===== config.mk =====
export PLATFORM = asap7
export DESIGN_NAME = sad_search_ctrl
export DESIGN_NICKNAME = d
export VERILOG_FILES = /design/src/rtl/me_pkg.sv /design/src/rtl/sad_tag_delay.sv /design/src/rtl/sad_search_ctrl.sv
export SDC_FILE = /design/constraint.sdc
export NUM_CORES = 1
export LEC_CHECK = 0
export BUFFER_PORTS_ARGS = -buffer_cell BUFx2_ASAP7_75t_R
export CORE_MARGIN = 0.5
export CORE_UTILIZATION = 59
export CORNER = WC
export DETAILED_ROUTE_END_ITERATION = 10
export GPL_ROUTABILITY_DRIVEN = 0
export GPL_TIMING_DRIVEN = 0
export HOLD_SLACK_MARGIN = 2.0
export PLACE_DENSITY = 0.81
export SETUP_SLACK_MARGIN = 10.0
export SLEW_MARGIN = 5
export SYNTH_ARGS = -nofsm -noshare
export SYNTH_HDL_FRONTEND = slang
export SYNTH_HIERARCHICAL = 1
export SYNTH_MINIMUM_KEEP_SIZE = 0
export SYNTH_SLANG_ARGS = --single-unit

===== constraint.sdc =====
# times in ps, capacitances in fF
create_clock -name clk -period 570 [get_ports clk]
set_input_delay 28.5 -clock clk [delete_from_list [all_inputs] [get_ports clk]]
set_output_delay 28.5 -clock clk [all_outputs]
set_load 5 [all_outputs]

===== src/rtl/me_pkg.sv =====
// Shared definitions for the motion-estimation search controller and its helpers.
package me_pkg;

    // Default search geometry and SAD pipeline depth
    localparam int ME_SR       = 16;
    localparam int ME_MV_W     = 6;
    localparam int ME_PIPE_LAT = 4;

    // Search controller states
    typedef enum logic [2:0] {
        IDLE  = 3'd0,
        INIT  = 3'd1,
        SCAN  = 3'd2,
        DRAIN = 3'd3,
        DONE  = 3'd4
    } me_state_e;

    // Signed motion-vector component at the default width
    typedef logic signed [ME_MV_W-1:0] mv_t;

    // Candidate counter width: enough to hold (2*SR)^2 plus one spare bit
    function automatic int cand_cnt_width(input int sr);
        return $clog2((2 * sr) * (2 * sr)) + 1;
    endfunction

endpackage


===== src/rtl/sad_tag_delay.sv =====
// Fixed-depth shift register that carries {valid, mvx, mvy} alongside the SAD pipeline.
// It never stalls, so a tag issued at cycle t appears at the output at cycle t+DEPTH.
module sad_tag_delay #(
    parameter int MV_W  = 6,
    parameter int DEPTH = 4
) (
    input  logic                   clk,
    input  logic                   rst_n,
    input  logic                   i_valid,
    input  logic signed [MV_W-1:0] i_mvx,
    input  logic signed [MV_W-1:0] i_mvy,
    output logic                   o_valid,
    output logic signed [MV_W-1:0] o_mvx,
    output logic signed [MV_W-1:0] o_mvy
);

    logic                   r_valid [DEPTH];
    logic signed [MV_W-1:0] r_mvx   [DEPTH];
    logic signed [MV_W-1:0] r_mvy   [DEPTH];

    // Shift the tags one stage per cycle; reset flushes every stage
    // NOTE: this array is a handful of flops, not a RAM, so it is reset; otherwise
    // stale valid bits left over from an aborted search could raise cmp_en after reset.
    always_ff @(posedge clk or negedge rst_n) begin
        if (!rst_n) begin
            for (int i = 0; i < DEPTH; i++) begin
                r_valid[i] <= 1'b0;
                r_mvx[i]   <= '0;
                r_mvy[i]   <= '0;
            end
        end else begin
            r_valid[0] <= i_valid;
            r_mvx[0]   <= i_mvx;
            r_mvy[0]   <= i_mvy;
            for (int i = 1; i < DEPTH; i++) begin
                r_valid[i] <= r_valid[i-1];
                r_mvx[i]   <= r_mvx[i-1];
                r_mvy[i]   <= r_mvy[i-1];
            end
        end
    end

    assign o_valid = r_valid[DEPTH-1];
    assign o_mvx   = r_mvx[DEPTH-1];
    assign o_mvy   = r_mvy[DEPTH-1];

endmodule


===== src/rtl/sad_search_ctrl.sv =====
// Full-search motion-estimation sequencer: steps candidate MVs in raster order over
// [-SR, SR-1]^2, clears the SAD min-comparator before the first candidate, and delays
// each candidate's valid/MV tag by the SAD pipeline depth so the comparator sees them
// together with the matching SAD.
module sad_search_ctrl
    import me_pkg::*;
#(
    parameter int SR       = ME_SR,
    parameter int MV_W     = ME_MV_W,
    parameter int PIPE_LAT = ME_PIPE_LAT
) (
    input  logic                   clk,
    input  logic                   rst_n,
    input  logic                   start,
    input  logic                   stall,
    output logic                   cmp_clear,
    output logic                   cand_valid,
    output logic signed [MV_W-1:0] cand_mvx,
    output logic signed [MV_W-1:0] cand_mvy,
    output logic                   cmp_en,
    output logic signed [MV_W-1:0] cmp_mvx,
    output logic signed [MV_W-1:0] cmp_mvy,
    output logic                   busy,
    output logic                   done
);

    localparam int N_CAND = (2 * SR) * (2 * SR);
    localparam int CNT_W  = cand_cnt_width(SR);
    localparam int DRN_W  = (PIPE_LAT > 1) ? $clog2(PIPE_LAT) : 1;

    localparam logic signed [MV_W-1:0] MV_MIN = MV_W'(-SR);
    localparam logic signed [MV_W-1:0] MV_MAX = MV_W'(SR - 1);
    localparam logic signed [MV_W-1:0] MV_ONE = MV_W'(1);

    localparam logic [CNT_W-1:0] CNT_LAST = CNT_W'(N_CAND - 1);
    localparam logic [CNT_W-1:0] CNT_ONE  = CNT_W'(1);
    localparam logic [DRN_W-1:0] DRN_LOAD = DRN_W'(PIPE_LAT - 1);
    localparam logic [DRN_W-1:0] DRN_ONE  = DRN_W'(1);

    me_state_e              r_state;
    logic [CNT_W-1:0]       r_cand_cnt;
    logic [DRN_W-1:0]       r_drain_cnt;
    logic signed [MV_W-1:0] r_mvx;
    logic signed [MV_W-1:0] r_mvy;
    logic                   r_cmp_clear;
    logic                   r_busy;
    logic                   r_done;

    logic                   w_cand_valid;
    logic                   w_last_issue;

    // A candidate goes out in any SCAN cycle whose reference pixels are ready. This is
    // deliberately combinational on stall: a registered version would issue one cycle
    // after the pixels stopped being ready.
    assign w_cand_valid = (r_state == SCAN) && !stall;
    assign w_last_issue = w_cand_valid && (r_cand_cnt == CNT_LAST);

    // Search FSM with MV stepping, candidate count, drain countdown and registered flags
    // NOTE: every register in a clocked block takes <=, so all right-hand sides read the
    // values from before this edge regardless of statement order.
    always_ff @(posedge clk or negedge rst_n) begin
        if (!rst_n) begin
            r_state     <= IDLE;
            r_cand_cnt  <= '0;
            r_drain_cnt <= '0;
            r_mvx       <= MV_MIN;
            r_mvy       <= MV_MIN;
            r_cmp_clear <= 1'b0;
            r_busy      <= 1'b0;
            r_done      <= 1'b0;
        end else begin
            // Single-cycle pulses fall back to 0 unless re-raised below
            r_cmp_clear <= 1'b0;
            r_done      <= 1'b0;

            case (r_state)
                IDLE: begin
                    if (start) begin
                        r_state     <= INIT;
                        r_cmp_clear <= 1'b1;
                        r_busy      <= 1'b1;
                        r_mvx       <= MV_MIN;
                        r_mvy       <= MV_MIN;
                        r_cand_cnt  <= '0;
                    end
                end

                INIT: begin
                    r_state <= SCAN;
                end

                SCAN: begin
                    if (w_cand_valid) begin
                        r_cand_cnt <= r_cand_cnt + CNT_ONE;
                        if (r_mvx == MV_MAX) begin
                            r_mvx <= MV_MIN;
                            r_mvy <= (r_mvy == MV_MAX) ? MV_MIN : (r_mvy + MV_ONE);
                        end else begin
                            r_mvx <= r_mvx + MV_ONE;
                        end
                        if (w_last_issue) begin
                            r_state     <= DRAIN;
                            r_drain_cnt <= DRN_LOAD;
                        end
                    end
                end

                DRAIN: begin
                    // The last tag reaches cmp_en in the cycle the counter reads 0
                    if (r_drain_cnt == '0) begin
                        r_state <= DONE;
                        r_done  <= 1'b1;
                        r_busy  <= 1'b0;
                    end else begin
                        r_drain_cnt <= r_drain_cnt - DRN_ONE;
                    end
                end

                DONE: begin
                    r_state <= IDLE;
                end

                default: begin
                    r_state <= IDLE;
                end
            endcase
        end
    end

    sad_tag_delay #(
        .MV_W  (MV_W),
        .DEPTH (PIPE_LAT)
    ) u_tag_delay (
        .clk     (clk),
        .rst_n   (rst_n),
        .i_valid (w_cand_valid),
        .i_mvx   (r_mvx),
        .i_mvy   (r_mvy),
        .o_valid (cmp_en),
        .o_mvx   (cmp_mvx),
        .o_mvy   (cmp_mvy)
    );

    assign cmp_clear  = r_cmp_clear;
    assign cand_valid = w_cand_valid;
    assign cand_mvx   = r_mvx;
    assign cand_mvy   = r_mvy;
    assign busy       = r_busy;
    assign done       = r_done;

endmodule

==> results of run 1 <==
==> repair_timing <==
action	CTS	global route
hold buffers	7	0
setup endpoints to repair	0	1
endpoints found under the hold margin	54	0
gates resized for setup	0	1
==> layout by cell type, fill, tap and decap left out, drive strengths merged, types with 2 or more instances in the layout <==
cell type  instances
BUF               74
AND2               4
OA211              3
AO21              12
AND3              10
INV               79
OA21              13
TIEHI             83
AOI21              8
NAND2              6
DFFASRHQN         83
OR3               14
OR5                2
OAI21              9
NOR2               7
AND4               2
OR4               11
==> worst max-delay path: stages (launching register included) <==
cell and delay (ps):
DFFASRHQNx1 133, NOR2x1 59, NAND2x1 78, INVx2 51, BUFx2 56
==> power groups by stage <==
| stage | Clock (mW) | Combinational [mW] | Sequential (mW) |
|---|---|---|---|
| detailed placement | 0 | 0.101 | 0.195 |
| finish | 0.0686 | 0.101 | 0.191 |
| global placement | 0 | 0.0975 | 0.195 |
| global route | 0.0740 | 0.106 | 0.193 |
| floorplan | 0 | 0.0793 | 0.193 |
| CTS | 0.0695 | 0.101 | 0.192 |
==> final timing paths <==
check	startpoint	end	cells after the start
max	r_state[1]	cand_valid	4
min	start	cmp_clear	5
max reg2reg	r_state[1]	r_cand_cnt[6]	7
min reg2reg	u_tag_delay/r_mvy[14]	u_tag_delay/r_mvy[8]	1
max in group asynchronous	rst_n	cand_mvy[5]	5
min in group asynchronous	rst_n	u_tag_delay/r_mvy[22]	5
==> through the flow <==
| stage | hold slack, ps | total power [mW] | cell area [um2] |
|---|---|---|---|
| CTS | 5.29 | 0.362 | 59.5 |
| finish | 7.85 | 0.361 | 59.5 |
| floorplan | -14.3 | 0.272 | 52.7 |
| global placement | 74.2 | 0.292 | 57.0 |
| detailed placement | 56.3 | 0.296 | 57.7 |
| global route | 2.34 | 0.374 | 59.5 |
==> area by class of cell <==
class | count | area [um2]
buffer | 20 | 1.59
clock buffer | 13 | 1.08
clock inverter | 3 | 0.262
fill | 403 | 21.3
inverter | 76 | 4.87
multi-input combinational | 108 | 11.2
sequential | 83 | 31.5
tap | 66 | 1.92
tie | 83 | 3.63
timing repair buffer | 41 | 3.51
==> flip-flops by register name, indices dropped and copies added, names as in the netlist, 2 cells and up <==
name                 cells
r_drain_cnt              2
u_tag_delay/r_mvy       18
u_tag_delay/r_mvx       18
cand_mvy                 6
u_tag_delay/o_mvx        6
u_tag_delay/o_mvy        6
r_state                  3
cand_mvx                 6
u_tag_delay/r_valid      3
r_cand_cnt              11
==> cell families after synthesis <==
| kind of cell | share of synthesized area |
|---|---|
| other | 0.00178 |
| flip-flops | 0.640 |
| AND/OR/NAND/NOR | 0.117 |
| AO/OA/AOI/OAI | 0.111 |
| buffers and inverters | 0.131 |
==> routing by layer <==
metal / vias to the layer above / part of all wire / GRT usage
M1: 1069 / - / -
M2: 1581 / 0.32 / 0.184
M3: 132 / 0.55 / 0.184
M4: 29 / 0.088 / 0.0264
M5: 0 / 0.035 / 0.0358
M6: 0 / 0 / 0
M7: - / 0 / 0
==> results.toml, run 1 <==
[floorplan]
die_w_um = 10.1
die_area_um2 = 103
core.rowCount = 33
die_h_um = 10.1
start_util = 0.609
boundaryPins = 33
core_um2 = 80.8

[status]
outcome = "finished clean"

[synthesis]
postSynthAreaPerCell_um2 = 0.170
yosysTopAreaCell = "DFFASRHQNx1"
syn_inst = 289
synth_common_cells = "DFFASRHQNx1, INVx3, INVx1"
synth_ff_type = "DFFASRHQNx1"
netlist_area_um2 = 49.2
synth.top_cell.area_share = 0.640
synth_warnings = 33
ys_seq_area_frac = 0.640
synth.distinct_cells = 31
synth_most_common_cell = "DFFASRHQNx1"
async_reset_ff_frac = 1.00
synth_area_leaders = "DFFASRHQNx1, INVx3, OA21x2"
synth.ff_latch_count = 83

[placement]
place_inst = 470
place_ws_ps = 123
io_buffers = 32
dp_hpwl_um = 463

[drt]
route.m4.wl_um = 56
dr_total_vias = 2811
wirelength_um = 634
wl_per_cell_um = 1.29
vias_per_cell = 5.70
drt_iter0_markers = 66
dr_wl_m3_um = 351
first_pass_iters = 3
wl_m2_um = 203
drc_errors = 0
ant_nets = 0

[global_routing]
grt_first_pass_wirelength_mm = 1.11
grt.total_usage = 0.0873
grt_pass1_vias = 2559
grt_max_degree = 33
grt-ovfl-total = 0

[worst_setup_path]
reg2reg_slack_ps = 107
arrival_ps = 480
critPathMaxFanout = 10
cp-start-kind = "flop"
worstSetupEndpointType = "output port"
required_ps = 542
worst-setup-path-type = "flop to output port"

[power]
powerDensity_nw_per_um2 = 6060
p_leak_nw = 540
p_int_mw = 0.232
switching_share = 0.356
ir_worst_vdd_mv = 2.47
power_frac_clock = 0.190
p_comb_frac = 0.279
p_sw_mw = 0.128
seqPwrFrac = 0.530

[timing]
fin_tns_setup_ps = 0
finalSetupViolations = 0
finalWorstSetupSlack_ps = 62.0
slew_headroom = 0.455
period_share = 0.891
worst_slew_pin_slew_ps = 174
fmax_ghz = 1.97
clock_skew_ps = 10.7
finalHoldViolCount = 0
slew_viol_final = 0
rsz0062_at_grt = "no"
fin_crit_ps = 508

[cells_and_area]
utilization = 0.736
diodes = 0
final_cells = 493
drive_gt1_frac = 0.372
nets = 426
areaGrowthSynthToFinish_pct = 21.0

[clock_network]
clkTransAtPathRegs_ps = 61
h-tree-depth = 3
numCtsBuffers = 9
root_buffer = "BUFx2"
clk_latency_ps = 101
cts_buffer_depth = 2
cts_tree = "built"
cts_sinks = 83
postCtsSetupRepairBufs = 0

[job]
cap_viol_max_count = 0

[worst_hold_path]
min_path_type = "input pin to flop"
(Power assumes the default switching activity.)
==> run 2: changes to the inputs <==
--- a/config.mk
+++ b/config.mk
@@ -18,6 +18,4 @@
 export SLEW_MARGIN = 5
 export SYNTH_ARGS = -nofsm -noshare
 export SYNTH_HDL_FRONTEND = slang
-export SYNTH_HIERARCHICAL = 1
-export SYNTH_MINIMUM_KEEP_SIZE = 0
 export SYNTH_SLANG_ARGS = --single-unit
==> run 2 against run 1 <==
  * Wire length increased by 0.95%
  * Hold slack improved by 4.0 ps
  * Non-clock buffer count increased by 2
  * Global-route usage about the same
  * Sequential cell count unchanged
  * Count of clock-buffer cells in the layout decreased by 4
  * Largest power group unchanged
==> results.toml, run 2 <==
[status]
outcome = "finished clean"

[synthesis]
synth_ff_type = "DFFASRHQNx1"
synth_area_leaders = "DFFASRHQNx1, INVx1, BUFx2"
synth.distinct_cells = 31
yosysTopAreaCell = "DFFASRHQNx1"
syn_inst = 291
synth.top_cell.area_share = 0.663
synth_warnings = 1
ys_seq_area_frac = 0.663
postSynthAreaPerCell_um2 = 0.163
async_reset_ff_frac = 1.00
synth.ff_latch_count = 83
netlist_area_um2 = 47.4
synth_common_cells = "DFFASRHQNx1, INVx1, BUFx2"
synth_most_common_cell = "DFFASRHQNx1"

[clock_network]
root_buffer = "BUFx2"
cts_sinks = 83
clk_latency_ps = 103
clkTransAtPathRegs_ps = 71
numCtsBuffers = 9
h-tree-depth = 3
cts_buffer_depth = 2
postCtsSetupRepairBufs = 0
cts_tree = "built"

[floorplan]
start_util = 0.598
die_w_um = 9.97
core.rowCount = 33
die_area_um2 = 99.3
boundaryPins = 33
core_um2 = 79.4
die_h_um = 9.97

[timing]
finalHoldViolCount = 0
fin_crit_ps = 457
rsz0062_at_grt = "no"
slew_headroom = 0.534
fmax_ghz = 2.19
finalSetupViolations = 0
clock_skew_ps = 12.5
period_share = 0.801
slew_viol_final = 0
worst_slew_pin_slew_ps = 149
fin_tns_setup_ps = 0

[worst_setup_path]
worstSetupEndpointType = "output port"
arrival_ps = 428
cp-start-kind = "flop"
required_ps = 542
critPathMaxFanout = 10
worst-setup-path-type = "flop to output port"

[placement]
io_buffers = 32
place_inst = 473
dp_hpwl_um = 481

[worst_hold_path]
min_path_type = "input pin to flop"

[global_routing]
grt_max_degree = 35
grt_pass1_vias = 2647
grt-ovfl-total = 0
grt_first_pass_wirelength_mm = 1.11
grt.total_usage = 0.0874

[drt]
drt_iter0_markers = 62
wl_per_cell_um = 1.29
dr_total_vias = 2787
vias_per_cell = 5.62
drc_errors = 0
wl_m2_um = 219
route.m4.wl_um = 44
first_pass_iters = 3
wirelength_um = 640
ant_nets = 0
dr_wl_m3_um = 356

[cells_and_area]
areaGrowthSynthToFinish_pct = 22.0
final_cells = 496
nets = 429
drive_gt1_frac = 0.242
reg_top3 = "u_tag_delay.r_mvx: 18 flops, u_tag_delay.r_mvy: 18 flops, r_cand_cnt: 11 flops"
fillCellCount = 388
diodes = 0
final_cell_mix = "DFFASRHQNx1, TIEHIx1, INVx1, BUFx2, AND3x1"

[power]
powerDensity_nw_per_um2 = 6130
p_leak_nw = 519
ir_worst_vdd_mv = 2.04

[job]
cap_viol_max_count = 0
run 2: changes by cell type in the layout (fill, tap and decap cells not counted), moves of 5 or more:
cell / delta
INVx1: +55
INVx3: -51
OA21x2: -7
OR2x2: +6
NAND2x1: +5
OR3x1: -5
run 2: final timing paths:
| check | end | start | cells after the start | slack [ps] |
|---|---|---|---|---|
| worst max register to register | cand_mvy[4] | r_state[1] | 5 | 138 |
| max in group asynchronous | cand_mvy[5] | rst_n | 7 | 439 |
| worst max-delay path | cand_valid | r_state[0] | 6 | 113 |
| worst min register to register | u_tag_delay.r_mvy[17] | u_tag_delay.r_mvy[23] | 1 | 53 |
| worst min-delay path | cmp_clear | start | 5 | 12 |
| min in group asynchronous | u_tag_delay.o_mvy[4] | rst_n | 6 | 27 |
run 2: area by class of cell:
cell class	count	area (um2)	share of cell area
sequential	83	31.5	0.544
multi-input combinational	106	10.7	0.184
tie	83	3.63	0.0627
inverter	79	3.53	0.0610
timing repair buffer	41	3.51	0.0607
tap	66	1.92	0.0333
buffer	22	1.74	0.0300
clock inverter	7	0.744	0.0128
clock buffer	9	0.656	0.0113
run 2: layer usage:
layer | share of wire | GRT usage
M7 | 0 | 0
M6 | 0 | 0
M5 | 0.030 | 0.0329
M4 | 0.069 | 0.0218
M3 | 0.56 | 0.188
M2 | 0.34 | 0.187
run 2: worst max-delay path, stage by stage, from the launching register on:
cell and delay (ps):
DFFASRHQNx1 102, BUFx6f 38, INVx3 19, OR4x1 59, BUFx3 42, INVx4 20
BUFx2 44
run 2: timing repair:
action,in CTS,in global routing
resized for setup,0,0
hold endpoints to repair,54,4
hold buffers,6,1
run 2: report_power, final:
| group | internal [mW] | switching (mW) | total [mW] |
|---|---|---|---|
| Clock | 0.0198 | 0.0508 | 0.0706 |
| Combinational | 0.0489 | 0.0726 | 0.122 |
| Sequential | 0.145 | 0.0169 | 0.162 |
run 2: cells by family after synthesis:
family / synth area share
AOI/OAI and AO/OA: 0.0965
xor gates and xnor gates: 0.00338
buffers and inverters: 0.111
DFF: 0.663
other: 0.000922
and+or+nand+nor: 0.125
run 2: per-stage QoR:
step | cell area [um2] | power [mW] | utilization | hold slack (ps) | worst slack, ps
5_1_grt | 57.9 | 0.367 | 0.729 | 6.93 | 94.1
4_1_cts | 57.8 | 0.356 | 0.728 | 2.82 | 110
2_1_floorplan | 51.0 | 0.261 | - | -14.3 | 173
3_5_place_dp | 56.0 | 0.287 | 0.705 | 52.2 | 154
3_3_place_gp | 55.3 | 0.283 | 0.696 | 67.2 | 156
6_report | 57.9 | 0.355 | 0.729 | 11.9 | 113
==> run 3: changes to the inputs <==
==> constraint.sdc (replaced) <==
# times in ps, capacitances in fF
create_clock -name clk -period 440 [get_ports clk]
set_input_delay 22 -clock clk [delete_from_list [all_inputs] [get_ports clk]]
set_output_delay 22 -clock clk [all_outputs]
set_load 5 [all_outputs]
==> run 3 against run 2 <==
  * Sequential cell count unchanged
  * Register-to-register slack lost 120 ps
  * First-iteration DRC count down 15%
  * Wire length increased by 5.6%
  * Die area did not move
  * Final cell count increased by 2.6%
  * Critical endpoint is now cand_mvy[4]
  * Hold slack worse by 5.9 ps
  * Largest power group unchanged
  * Sequential power rose by 29%
  * Sequential share of layout area is 1.1 points lower
  * Via count is 4.7% higher
==> results.toml, run 3 (synthesized netlist as in run 2, its figures left out) <==
[status]
outcome = "finished clean"

[timing]
finalWorstSetupSlack_ps = 16.8
finalSetupViolations = 0
period_share = 0.962
rsz0062_at_grt = "no"
fmax_ghz = 2.36
worst_slew_pin_slew_ps = 166
fin_crit_ps = 423
slew_viol_final = 0
clock_skew_ps = 11.8
fin_tns_setup_ps = 0
slew_headroom = 0.480
finalHoldViolCount = 0

[worst_hold_path]
min_path_type = "input pin to flop"
hold_start = "start"

[cells_and_area]
final_cell_mix = "DFFASRHQNx1, TIEHIx1, INVx1, BUFx2, AND3x1"
fillCellCount = 385
areaGrowthSynthToFinish_pct = 24.6
diodes = 0
ff_latch_area_um2 = 31.5
multi_input_area_um2 = 10.7
nets = 442
reg_top3 = "u_tag_delay.r_mvx: 18 flops, u_tag_delay.r_mvy: 18 flops, r_cand_cnt: 11 flops"
utilization = 0.744
drive_gt1_frac = 0.266

[global_routing]
grt_first_pass_wirelength_mm = 1.11
grt-ovfl-total = 0
grt.total_usage = 0.0876
grt_pass1_vias = 2648
grt_max_degree = 35

[worst_setup_path]
arrival_ps = 492
worstSetupEndpointType = "flop"
cp-start-kind = "flop"
required_ps = 508
worst-setup-path-type = "flop to flop"
critPathMaxFanout = 6
crit_path_start = "r_state[1]"
rr_startpoint = "r_state[1]"

[clock_network]
h-tree-depth = 3
cts_tree = "built"
clkTransAtPathRegs_ps = 71
root_buffer = "BUFx2"
cts_buffer_depth = 2
cts_sinks = 83
clk_latency_ps = 102
numCtsBuffers = 9

[floorplan]
core_um2 = 79.4
boundaryPins = 33
die_h_um = 9.97
die_area_um2 = 99.3
core.rowCount = 33
die_w_um = 9.97
start_util = 0.598

[drt]
route.m4.wl_um = 53
wl_m2_um = 225
ant_nets = 0
wirelength_um = 676
drc_errors = 0
drt_iter0_markers = 53
vias_per_cell = 5.73
dr_total_vias = 2918
first_pass_iters = 2
wl_per_cell_um = 1.33
dr_wl_m3_um = 377

[placement]
place_ws_ps = 23.9
io_buffers = 32
dp_hpwl_um = 481

[job]
cap_viol_max_count = 0

[power]
ir_worst_vdd_mv = 2.55
p_leak_nw = 544
powerDensity_nw_per_um2 = 8050
[run 3: area by class of cell]
cell class | count | area share
Buffer | 22 | 0.0313
Clock buffer | 9 | 0.0111
Clock inverter | 7 | 0.0126
Inverter | 79 | 0.0600
Multi-Input combinational cell | 106 | 0.182
Sequential cell | 83 | 0.532
Tap cell | 66 | 0.0326
Tie cell | 83 | 0.0614
Timing Repair Buffer | 54 | 0.0770
[run 3: path summary, 6_finish.rpt]
check	endpoint	slack (ps)	cells after the start
hold / removal	cmp_clear	6	5
setup reg to reg	cand_mvy[4]	17	5
setup / recovery	cand_mvy[4]	17	5
max in group asynchronous	cand_mvy[5]	234	6
min in group asynchronous	u_tag_delay.o_mvy[5]	11	4
hold reg to reg	u_tag_delay.r_mvy[17]	53	1
[run 3: worst max-delay path: stages (launching register included)]
cell and delay, ps:
DFFASRHQNx1 130, OR4x1 78, OR4x1 59, BUFx3 36, AO32x1 59, AOI22x1 27
[run 3: metal layers]
layer  up-vias  share of wire  GRT usage
M1        1096              -          -
M2        1634           0.33      0.187
M3         161           0.56      0.188
M4          27          0.078     0.0218
M5           0          0.028     0.0329
M6           0              0          0
M7           -              0          0
[run 3: timing repair]
action                                 in CTS  in global routing
hold buffers                                5                  1
endpoints found under the hold margin      56                  2
setup buffers                               1                 13
resized for setup                           2                  5
pin swaps                                   0                  3
setup endpoints to repair                   1                 11
[run 3: power by group]
group | leakage, nW | switching [mW] | internal (mW) | total (mW)
registers | 187 | 0.0202 | 0.188 | 0.209
clock network | 21.6 | 0.0659 | 0.0257 | 0.0916
logic | 335 | 0.101 | 0.0739 | 0.175
[run 3: per-stage QoR]
| step | instance area [um2] | total power [mW] | hold WS, ps | std cells |
|---|---|---|---|---|
| 2_1_floorplan | 51.0 | 0.338 | -20.8 | 373 |
| 3_3_place_gp | 55.3 | 0.367 | 67.2 | 471 |
| 3_5_place_dp | 56.0 | 0.372 | 45.7 | 473 |
| 4_1_cts | 57.9 | 0.463 | 2.71 | 495 |
| 5_1_grt | 59.1 | 0.491 | 3.64 | 509 |
| 6_report | 59.1 | 0.476 | 5.99 | 509 |
